--- src/rtl/alu_display_core.sv ---
// Push-button calculator core: edge-detected operand/opcode capture, registered ALU,
// multi-cycle double-dabble BCD conversion and a time-multiplexed anode/digit scanner.
module alu_display_core #(
    parameter int unsigned WIDTH    = 8,
    parameter int unsigned DIGITS   = 4,
    parameter int unsigned SCAN_DIV = 16
) (
    input  logic              Clk,
    input  logic              Reset,
    input  logic [WIDTH-1:0]  sw,
    input  logic              pb_a,
    input  logic              pb_b,
    input  logic              pb_op,
    output logic [WIDTH-1:0]  LED,
    output logic              carry,
    output logic              busy,
    output logic [DIGITS-1:0] AN_SEL,
    output logic [3:0]        digit_code
);

    localparam int unsigned RW = WIDTH + 1;
    localparam int unsigned BW = 4 * (DIGITS - 1);
    localparam int unsigned CW = $clog2(RW);
    localparam int unsigned PW = (SCAN_DIV > 1) ? $clog2(SCAN_DIV) : 1;
    localparam int unsigned IW = (DIGITS > 1) ? $clog2(DIGITS) : 1;

    typedef enum logic [2:0] {
        OP_ADD = 3'd0,
        OP_SUB = 3'd1,
        OP_AND = 3'd2,
        OP_OR  = 3'd3,
        OP_XOR = 3'd4,
        OP_SHL = 3'd5
    } opcode_t;

    typedef enum logic [1:0] {
        IDLE,
        CONV,
        LATCH
    } conv_state_t;

    logic [WIDTH-1:0] a;
    logic [WIDTH-1:0] b;
    opcode_t          op;
    logic             prev_a;
    logic             prev_b;
    logic             prev_op;
    logic             ev_a;
    logic             ev_b;
    logic             ev_op;
    logic             recompute;
    logic             new_result;
    logic [RW-1:0]    res;
    logic [RW-1:0]    alu;

    assign ev_a  = pb_a  & ~prev_a;
    assign ev_b  = pb_b  & ~prev_b;
    assign ev_op = pb_op & ~prev_op;

    always_comb begin
        alu = '0;
        case (op)
            OP_ADD:  alu = {1'b0, a} + {1'b0, b};
            OP_SUB:  alu = {(a < b), a - b};
            OP_AND:  alu = {1'b0, a & b};
            OP_OR:   alu = {1'b0, a | b};
            OP_XOR:  alu = {1'b0, a ^ b};
            OP_SHL:  alu = {a, 1'b0};
            default: alu = '0;
        endcase
    end

    always_ff @(posedge Clk) begin
        if (Reset) begin
            a          <= '0;
            b          <= '0;
            op         <= OP_ADD;
            prev_a     <= 1'b0;
            prev_b     <= 1'b0;
            prev_op    <= 1'b0;
            recompute  <= 1'b0;
            new_result <= 1'b0;
            res        <= '0;
        end else begin
            prev_a  <= pb_a;
            prev_b  <= pb_b;
            prev_op <= pb_op;
            if (ev_a)  a  <= sw;
            if (ev_b)  b  <= sw;
            if (ev_op) op <= (op == OP_SHL) ? OP_ADD : opcode_t'(op + 3'd1);
            recompute  <= ev_a | ev_b | ev_op;
            new_result <= recompute;
            if (recompute) res <= alu;
        end
    end

    assign LED   = res[WIDTH-1:0];
    assign carry = res[WIDTH];

    conv_state_t   state;
    logic [CW-1:0] iter;
    logic [RW-1:0] bin;
    logic [BW-1:0] bcd;
    logic [BW-1:0] bcd_adj;
    logic [BW-1:0] disp;
    logic          pending;

    always_comb begin
        bcd_adj = bcd;
        for (int unsigned i = 0; i < DIGITS - 1; i++) begin
            if (bcd[4*i +: 4] >= 4'd5) bcd_adj[4*i +: 4] = bcd[4*i +: 4] + 4'd3;
        end
    end

    // The display register only changes in LATCH, so a conversion in flight is never visible.
    always_ff @(posedge Clk) begin
        if (Reset) begin
            state   <= IDLE;
            busy    <= 1'b0;
            pending <= 1'b0;
            iter    <= '0;
            bin     <= '0;
            bcd     <= '0;
            disp    <= '0;
        end else begin
            case (state)
                IDLE: begin
                    if (new_result || pending) begin
                        state   <= CONV;
                        busy    <= 1'b1;
                        pending <= 1'b0;
                        bin     <= res;
                        bcd     <= '0;
                        iter    <= '0;
                    end
                end
                CONV: begin
                    bcd <= BW'({bcd_adj, bin[RW-1]});
                    bin <= {bin[RW-2:0], 1'b0};
                    if (new_result) pending <= 1'b1;
                    if (iter == CW'(WIDTH)) state <= LATCH;
                    else                    iter  <= iter + CW'(1);
                end
                LATCH: begin
                    disp  <= bcd;
                    state <= IDLE;
                    busy  <= 1'b0;
                    if (new_result) pending <= 1'b1;
                end
                default: begin
                    state <= IDLE;
                    busy  <= 1'b0;
                end
            endcase
        end
    end

    logic [PW-1:0] presc;
    logic [IW-1:0] idx;
    logic [IW-1:0] idx_n;
    logic          wrap;
    logic [3:0]    letter;
    logic [3:0]    digit_n;

    assign wrap   = (presc == PW'(SCAN_DIV - 1));
    assign letter = 4'hA + 4'(op);

    always_comb begin
        idx_n = idx;
        if (wrap) idx_n = (idx == IW'(DIGITS - 1)) ? '0 : idx + IW'(1);
    end

    always_comb begin
        digit_n = letter;
        if (idx_n != IW'(DIGITS - 1)) digit_n = disp[4*idx_n +: 4];
    end

    // Anode select and digit code come from the same next index so they always agree.
    always_ff @(posedge Clk) begin
        if (Reset) begin
            presc      <= '0;
            idx        <= '0;
            AN_SEL     <= ~DIGITS'(1);
            digit_code <= '0;
        end else begin
            presc      <= wrap ? '0 : presc + PW'(1);
            idx        <= idx_n;
            AN_SEL     <= ~(DIGITS'(1) << idx_n);
            digit_code <= digit_n;
        end
    end

endmodule

--- config.mk ---
export PLATFORM = ihp-sg13g2
export DESIGN_NAME = alu_display_core
export DESIGN_NICKNAME = d
export VERILOG_FILES = /design/src/rtl/alu_display_core.sv
export SDC_FILE = /design/constraint.sdc
export NUM_CORES = 1
export LEC_CHECK = 0
export BUFFER_PORTS_ARGS = -buffer_cell sg13g2_buf_1
export CAP_MARGIN = 30
export CORE_ASPECT_RATIO = 1.2
export CORE_MARGIN = 25
export CORE_UTILIZATION = 50
export DETAILED_ROUTE_END_ITERATION = 10
export PLACE_DENSITY = 0.69
export SYNTH_ARGS = -nofsm -noshare
export SYNTH_HDL_FRONTEND = slang
export SYNTH_SLANG_ARGS = --single-unit
--- constraint.sdc ---
create_clock -name Clk -period 1.65 [get_ports Clk]
set_clock_uncertainty 0.1 [all_clocks]
set_input_delay 0 -clock Clk [delete_from_list [all_inputs] [get_ports Clk]]
set_output_delay 0 -clock Clk [all_outputs]
set_load 0.005 [all_outputs]
### Word level (Yosys, flattened, before mapping)

Cells that the tools add are included.

* flip-flop bits (word level): 88
* logic and storage cells: 99

* add/sub/neg operators: 10
* order comparisons: 4
* equal/unequal tests: 15
* shift operators: 2
* mux-type cells: 23
* bitwise operators: 13
* reduce and logical (&&, ||, !) cells: 12

Operator list (count)
* one-hot mux 9 bit (6 select lines): 1
* one-hot mux 12 bit (2 select lines): 1
* two-way mux 4 bit: 5
* one-hot mux 9 bit (2 select lines): 1
* >= comparator 4 x 3 -> 1 bit, second input constant: 3
* two-way mux 12 bit: 1
* variable part select 12 x 5 -> 4 bit: 1
* adder 8 x 8 -> 9 bit: 1
* two-way mux 9 bit: 1
* adder 4 x 1 -> 4 bit, second input constant: 2
* adder 4 x 2 -> 4 bit, second input constant: 2
* bitwise AND 8 bit: 1
* == test 4 bit, second input constant: 2
* < comparator 8 bit: 1
* two-way mux 2 bit: 4
* inequality test 2 bit, second input constant: 4
* OR 8 bit: 1
* one-hot mux 4 bit (2 select lines): 1
* subtractor 8 bit: 1
* bitwise XOR 8 bit: 1
* == test 3 x 2 -> 1 bit, second input constant: 2
* == test 3 bit, second input constant: 2
* two-way mux 3 bit: 2
* AND reduction 2 bit: 3
* 22 further kinds: 35

### Longest topological paths before layout

Gate-level depths: netlist (run 1).

* depth in word-level cells: 5
* mapped depth: 9
* mapped depth without buffers: 7

### Least setup slack after synthesis (run 1)

No wires, ideal clock.

* path kind: reg-to-reg
* from: register b[1]
* to: register res[7]
* arrival: 1.193 ns
* required time: 1.428 ns
* setup slack: 0.235 ns
* cell stages (with the launch flop): 9
* path buffers: 1
* cells stage by stage: dfrbpq_1 > buf_16 > nand2b_2 > a221oi_1 > o21ai_1 > a221oi_1 > or3_1 > nand3_1 > a21oi_2

* longest elaborated chain between the ends: 2

RTL lines
* start: declaration: RTL line 43 `logic [WIDTH-1:0] b;`
* start signal: assignment: RTL line 89 `if (ev_b) b <= sw;`
* subtractor 8 bit / adder 8 x 8 -> 9 bit (equally long branches): RTL line 64, 63
* one-hot mux 9 bit (6 select lines) *: RTL line 62 `case (op)`
* end signal: assignment: RTL line 93 `if (recompute) res <= alu;`
* end: declaration: RTL line 53 `logic [RW-1:0] res;`

Every way passes the cells marked *; elsewhere a longest branch is shown, timed or not.
A chain may end at the register's enable or synchronous reset.

### Worst setup path after layout (run 1)

Same ends and word-level chain as after synthesis.

==> flow_summary.toml, run 1 <==
[global_route]
grt_usage_pct = 6.62
grt-ovfl-total = 0
grt_pass1_wl_um = 26900
antenna_found_initial = 0
grt_max_degree = 17
grt_pass1_vias = 4348

[die]
core.rowCount = 39
core_area_um2 = 18300
die_y_um = 199
die_width_um = 174
start_util_pct = 50.8
die-area_um2 = 34700
io_pins = 31
tap_cells = 0

[pwr]
ir_drop_v = 0.00809
power.total_mw = 5.60
leakage_nw = 503
power_density_nw_per_um2 = 514

[cells_and_area]
areaGrowthSynthToFinish_pct = 17.7
nFillCells = 1024
final-seq-area_um2 = 4310
fin_nets = 779
layoutNonFillerInstCount = 772
multi_input_area_um2 = 4310
diodes = 0
stdcell_area_um2 = 10900
final_layout_size_suffix_gt1_share_pct = 3.24
layout_commonest_cell = "nand2_1"
layout_common_cells = "nand2_1, dfrbpq_1, tiehi"

[placed_design]
dpl_cell_area_um2 = 9920
hpwl_um = 12500
io_buffers = 30
place_congestion = 0.497
dp.cells = 734

[logic_synthesis]
syn_inst = 627
synth_area_leaders = "dfrbpq_1, nand2_1, a21oi_1, nor2_1, o21ai_1"
syn-cell-area_um2 = 9270
yosysTopAreaCell = "dfrbpq_1"
synth_warnings = 1
syn_avg_cell_area_um2 = 14.8
ys_ff_latch = 88
synth-seq-area-share_pct = 46.5
ys_types = 37
netlist.area_leader.share_pct = 46.5

[clocking]
tritoncts = "done"
clock_sinks = 88
h-tree-depth = 4
clk_pin_slew_ps = 30
cts_buffer_depth = 2
clk_latency_ps = 300
numCtsBuffers = 17
cts_root_buf = "buf_8"

[sta]
hold_slack_ps = 159
fmax_mhz = 632
rsz0062_at_grt = "false"
tns_ps = 0
fin_crit_ps = 1580
setup_viol = 0
tightest_slew_ps = 310
drv_fanout = 1
fin_crit_sh_pct = 95.8
drv_slew = 0
slew_headroom_pct = 87.6
finalHoldViolations = 0

[drt]
routed_via_density = 5.80
postRouteAntennaNets = 0
drc = 0
post_drt_wl_per_cell_um = 21.1
via_count = 4480
drt_iter0_drc = 308
firstDrtPassIters = 5
routed_wl_um = 16300

[critical_path]
path_class = "reg -> reg"
worstPathRequired_ps = 1730
timing.rr.start = "b[1]"
slowest_stage = "a221oi_1"
cp.arrival_ps = 1660
startpoint = "b[1]"
reg2reg_depth = 7
endpoint = "res[7]"
r2r_end = "res[7]"
timing.reg2reg.setup_slack_ps = 70
crit_chain = "nand2b_2 > a221oi_1 > o21ai_1 > a221oi_1 > or3_1 > nand3_1 > a21oi_2"
crit_fanout = 7
start_kind = "flip-flop"
cp-end-kind = "flip-flop"
crit_path_frequent_cell = "a221oi_1"
cpPeakStageDelay_ps = 250

[flow_run]
maxCapViolCount = 0

[status]
violations = "fanout limit"
run_status = "finished, violations left"

[min_path]
hp-class = "in -> reg"
-- layer usage --
| layer | vias to the layer above | wire [µm] | track usage (%) |
|---|---|---|---|
| Metal5 | - | 0 | 0 |
| Metal4 | 0 | 623 | 0 |
| Metal3 | 122 | 6120 | 8.86 |
| Metal2 | 1990 | 9590 | 18.8 |
| Metal1 | 2368 | - | - |
-- registers in the layout, summed over array words and instances, names as in the netlist, 8 cells and up --
name	flops
res	9
a	8
disp	12
b	8
bin	9
bcd	12
-- layout make-up --
class	count	share of cell area, %
clock buffers	17	6.87
clock inverters	8	0.399
inverters	16	0.815
multi-input cells	464	39.5
flip-flops and latches	88	39.5
tie cells	88	5.85
repair buffers	91	7.07
-- worst max-delay path: cells and delay by family, from the launching register on --
family / cells / cell delay, ps
DFF: 1 / 210
and+or+nand+nor: 3 / 390
AOI/OAI and AO/OA: 4 / 760
-- cells in the mapped netlist (all sizes together) --
library cell / n
o21ai: 55
or3: 4
xnor2: 15
nor2: 75
nand2: 95
nand3b: 2
inv: 16
nor2b: 22
nor3: 24
dfrbpq: 88
nand4: 4
nand3: 12
a21oi: 67
nor4: 5
a21o: 5
and3: 1
or2: 9
a22oi: 11
xor2: 12
buf: 58
tiehi: 1
and2: 7
mux2: 9
nand2b: 16
a221oi: 11
or4: 3
-- worst min-delay path by stage --
stage,slack (ps),end,from,cells past startpoint
global route,140,prev_op,pb_op,3
finish,160,prev_op,pb_op,3
global placement,60,prev_op,pb_op,2
floorplan,-10,prev_a,pb_a,1
detailed placement,70,prev_op,pb_op,2
CTS,110,prev_op,pb_op,3
-- per-stage QoR --
stage | util, % | worst slack [ps]
floorplan | - | 235
global placement | 54.3 | 147
detailed placement | 54.3 | 108
CTS | 59.7 | 71.7
global route | 59.8 | 3.13
finish | 59.8 | 68.8
-- what timing repair did --
item / CTS / global route
hold endpoints to repair: 24 / 0
hold buffers: 12 / 0
endpoints found under the setup margin: 0 / 1
setup buffers: 0 / 1
gates resized for setup: 0 / 0
-- logic make-up (layout without fill, tap and decap cells) --
| family | after synthesis | count (layout) | synth area share, % |
|---|---|---|---|
| buf+inv | 74 | 132 | 6.93 |
| simple gates | 279 | 279 | 24.8 |
| other cells | 1 | 88 | 0.0783 |
| flops | 88 | 88 | 46.5 |
| xor+xnor | 27 | 27 | 4.23 |
| compound gates | 149 | 149 | 15.7 |
| mux | 9 | 9 | 1.78 |
-- where the power goes --
| part | internal, mW | switching, mW | total [mW] |
|---|---|---|---|
| Sequential | 2.98 | 0.0575 | 3.04 |
| Clock | 1.46 | 0.670 | 2.13 |
| Combinational | 0.173 | 0.258 | 0.431 |
| Total | 4.62 | 0.986 | 5.60 |
No activity file was read; power rests on OpenSTA's default activity.
==> run 2: changes to the inputs <==
- ABC_AREA: not set -> 1
- PLACE_DENSITY: 0.69 -> 0.7
==> run 2 against run 1 <==
Compared with the run above: the flow still finishes with violations (fanout limit); wire length shrank 13%; critical path depth is 10 higher; utilization grew 2.0 points; count of clock-buffer cells in the layout is the same; non-clock buffer count down 18; sequential share of layout area up 4.7 points; synthesized cell count down 12%; largest cell class is now registers.
==> flow_summary.toml, run 2 <==
[clocking]
cts_root_buf = "buf_4"
clk_pin_slew_ps = 30
cts_buffer_depth = 2
tritoncts = "done"
clock_sinks = 88
clk_latency_ps = 340
numCtsBuffers = 17
h-tree-depth = 4

[sta]
setup_viol = 0
fin_crit_ps = 1500
rsz0062_at_grt = "false"
drv_fanout = 1
slew_headroom_pct = 85.6
finalHoldViolations = 0
tightest_slew_ps = 362
layout_setup_ws_ps = 149
fin_crit_sh_pct = 91.0
drv_slew = 0
tns_ps = 0
fmax_mhz = 666

[cells_and_area]
layout_common_cells = "tiehi, dfrbpq_1, inv_1"
areaGrowthSynthToFinish_pct = 19.0
diodes = 0
final-seq-area_um2 = 4310
final_layout_size_suffix_gt1_share_pct = 6.69
nFillCells = 863
layout_commonest_cell = "tiehi"
multi_input_area_um2 = 3350
reg_top3 = "bcd (12), disp (12)"
fin_nets = 724

[die]
start_util_pct = 51.9
core.rowCount = 36
io_pins = 31
tap_cells = 0
core_area_um2 = 15800
die_width_um = 167
die_y_um = 190
die-area_um2 = 31800

[logic_synthesis]
syn_inst = 551
ys_types = 25
netlist.area_leader.share_pct = 52.6
ys_ff_latch = 88
syn_avg_cell_area_um2 = 14.9
syn-cell-area_um2 = 8200
ys.flop_type = "dfrbpq_1"
yosysTopAreaCell = "dfrbpq_1"
synthTopCellsByCount = "dfrbpq_1, o21ai_1, inv_1"
synth-seq-area-share_pct = 52.6
synth_warnings = 1
synth_area_leaders = "dfrbpq_1, o21ai_1, a21oi_1, nor2_1, inv_1"
synth.most_common_cell = "dfrbpq_1"

[critical_path]
crit_fanout = 5
timing.reg2reg.setup_slack_ps = 150
endpoint = "res[7]"
r2r_end = "res[7]"
worstPathRequired_ps = 1770
reg2reg_depth = 17
timing.rr.start = "b[1]"
start_kind = "flip-flop"
startpoint = "b[1]"
cp.arrival_ps = 1630
cp-end-kind = "flip-flop"
path_class = "reg -> reg"

[placed_design]
hpwl_um = 11200
io_buffers = 30
place_ws_ps = 119
place_congestion = 0.466

[flow_run]
maxCapViolCount = 0

[min_path]
min_path_cells = 4
worstHoldStart = "pb_op"
hp-class = "in -> reg"

[global_route]
grt-ovfl-total = 0
grt_max_degree = 17
grt_pass1_wl_um = 23200
antenna_found_initial = 0
grt_usage_pct = 6.24
grt_pass1_vias = 4016

[drt]
post_drt_wl_per_cell_um = 19.9
drc = 0
routed_via_density = 5.50
via_count = 3947
routed_wl_um = 14200
drt_iter0_drc = 170
firstDrtPassIters = 4
postRouteAntennaNets = 0

[pwr]
power.total_mw = 4.75
leakage_nw = 417
power_density_nw_per_um2 = 486
ir_drop_v = 0.00924

[status]
run_status = "finished, violations left"
violations = "fanout limit"
## run 2: cell types whose count changed in the layout (fill, tap and decap cells not counted), sizes merged, moves of 12 or more
cell	previous run	this run
inv	24	78
buf	96	78
nand3	12	28
nand2	95	73
nor3	24	9
o21ai	55	73
xor2	12	0
## run 2: kinds of logic (layout without fill, tap and decap cells)
kind of cell,Yosys count,after routing,share of synthesized area (%)
buffers and inverters,89,168,6.62
AND/OR/NAND/NOR,205,205,21.0
AO/OA/AOI/OAI,163,163,18.8
XOR/XNOR,5,5,0.885
other,1,88,0.0885
flip-flops,88,88,52.6
## run 2: how the worst min path moves through the flow
stage | to
after floorplan | prev_a
after global placement | prev_b
after detailed placement | prev_a
after CTS | prev_a
after global routing | prev_op
final | prev_op
## run 2: power by group
part | internal [mW] | switching [mW]
clock network | 0.746 | 0.535
registers | 2.99 | 0.0552
logic | 0.151 | 0.267
## run 2: worst max-delay path, stage by stage, from the launching register on
cell      delay, ps
dfrbpq_1        220
nor2_1           70
o21ai_1         150
nand2_2          80
nand2_1          50
nand2_2          60
nand2_2          40
nand2_2          50
nand2_2          40
nand2_2          60
nand2_1          60
nand2_2          60
nand2_2          50
nand2_2          60
nand2_1          40
nor2_1           50
nor3_2          100
nor2b_2          40
## run 2: through the flow
stage	area, µm²	std cells	utilization [%]	hold slack [ps]
floorplan	8830	638	-	-8.35
global placement	9110	679	57.6	57.6
detailed placement	9110	679	57.6	61.1
CTS	9740	716	61.6	77.9
global route	9760	717	61.8	67.6
finish	9760	717	61.8	92.0
## run 2: repair_timing
item,in CTS,in global routing
gates resized for setup,0,4
setup buffers,0,1
hold buffers,12,0
endpoints found under the hold margin,35,0
setup endpoints to repair,0,2
## run 2: per-layer routing
layer   wire, µm  vias to the layer above  track usage (%)
Metal3      6120                       92             9.76
Metal1         -                     2140                -
Metal4       372                        2           0.0703
Metal5        27                        -                0
Metal2      7720                     1713             15.8
## run 2: area by class of cell
class | count | share of cell area [%]
timing repair buffer | 73 | 6.54
sequential | 88 | 44.2
clock inverter | 8 | 0.446
tie | 88 | 6.54
multi-input combinational | 373 | 34.4
inverter | 70 | 3.90
clock buffer | 17 | 4.01
==> run 3: changes to the inputs <==
- CORE_UTILIZATION: 50 -> 41
- PLACE_DENSITY: 0.7 -> not set
==> run 3 against run 2 <==
Compared with the run above: the flow still finishes with violations (fanout limit); count of clock-buffer cells in the layout unchanged; combinational power about the same; final cell count up 0.70%; maximum frequency down 1.7%; clock power up 66%; wire length up 1.8%.
==> flow_summary.toml, run 3 (same netlist as run 2, synthesis figures left out) <==
[status]
run_status = "finished, violations left"
violations = "fanout limit"

[sta]
slew_headroom_pct = 85.6
drv_slew = 0
setup_viol = 0
fin_crit_sh_pct = 92.6
hold_slack_ps = 137
drv_fanout = 1
fmax_mhz = 655
layout_setup_ws_ps = 123
tightest_slew_ps = 361
finalHoldViolations = 0
rsz0062_at_grt = "true"
fin_crit_ps = 1530

[cells_and_area]
areaGrowthSynthToFinish_pct = 23.9
fin_nets = 729
layout_commonest_cell = "tiehi"
diodes = 0
final_layout_size_suffix_gt1_share_pct = 7.20
utilization_pct = 52.2
layout_common_cells = "tiehi, dfrbpq_1, inv_1"
reg_top3 = "bcd (12), disp (12)"
stdcell_area_um2 = 10200
nFillCells = 1133

[critical_path]
cp-end-kind = "flip-flop"
path_class = "reg -> reg"
crit_fanout = 6
start_kind = "flip-flop"
worstPathRequired_ps = 1730
startpoint = "a[1]"
reg2reg_depth = 17
timing.rr.start = "a[1]"
cp.arrival_ps = 1610

[drt]
postRouteAntennaNets = 0
drt_iter0_drc = 253
post_drt_wl_per_cell_um = 20.1
routed_via_density = 5.56
firstDrtPassIters = 4
via_count = 4016
drc = 0
routed_wl_um = 14500

[pwr]
power_density_nw_per_um2 = 551
ir_drop_v = 0.00554
leakage_nw = 629
power.total_mw = 5.60

[min_path]
hp-class = "in -> reg"
worstHoldStart = "pb_a"
min_path_cells = 4

[clocking]
cts_buffer_depth = 2
clk_pin_slew_ps = 30
numCtsBuffers = 17
clock_sinks = 88
tritoncts = "done"
h-tree-depth = 4
cts_root_buf = "buf_8"
clk_latency_ps = 300

[placed_design]
place_congestion = 0.477
hpwl_um = 11300
dpl_cell_area_um2 = 9110
place_ws_ps = 40.7
io_buffers = 30

[die]
tap_cells = 0
die_y_um = 205
start_util_pct = 42.2
die-area_um2 = 36700
die_width_um = 179
core.rowCount = 40
core_area_um2 = 19500
io_pins = 31

[global_route]
grt-ovfl-total = 0
grt_usage_pct = 5.57
grt_pass1_wl_um = 23600
antenna_found_initial = 0
grt_pass1_vias = 3960
grt_max_degree = 17

[flow_run]
maxCapViolCount = 0
==> run 3: final timing paths <==
path	end	slack, ps
setup / recovery	res[7]	120
hold / removal	prev_a	140
hold reg to reg	presc[0]	170
setup reg to reg	res[7]	120
==> run 3: per-layer routing <==
metal,GRT usage [%],up-vias,routed length [µm]
Metal4,0.0608,0,715
Metal3,8.39,126,5970
Metal1,-,2154,-
Metal2,14.4,1736,7810
Metal5,0,-,0
==> run 3: repair_timing <==
item / CTS / global route
hold buffers: 12 / 0
endpoints found under the hold margin: 25 / 0
setup buffers: 0 / 6
setup endpoints to repair: 0 / 3
gates resized for setup: 0 / 7
==> run 3: layout make-up <==
class	instances	area [µm²]	area share, %
clock buffers	17	749	7.38
clock inverters	8	43.5	0.429
inverters	70	381	3.75
multi-input cells	373	3350	33.0
flip-flops and latches	88	4320	42.5
tie cells	88	639	6.29
repair buffers	78	677	6.66
==> run 3: report_power, final <==
part	internal, mW	switching, mW	total (mW)
Combinational	0.152	0.267	0.419
Sequential	3.00	0.0560	3.06
Clock	1.46	0.656	2.12
==> run 3: stage by stage <==
stage | instances | TNS [ps]
final | 722 | 0
after global routing | 722 | -9.77
after CTS | 716 | 0
after detailed placement | 679 | 0
after global placement | 679 | 0
after floorplan | 638 | 0
==> run 3: critical path, cell delays in order, from the launching register on <==
cell and delay, ps:
dfrbpq_2 210, xnor2_1 170, nand2_2 90, nand2_2 50
nand2_2 70, nand2_2 40, nand2_2 60, nand2_2 40
nand2_2 70, nand2_2 40, nand2_2 60, nand2_2 40
nand2_2 60, nand2_2 50, nand2_2 40, nor2b_2 90
nor3_2 90, nor2b_2 40
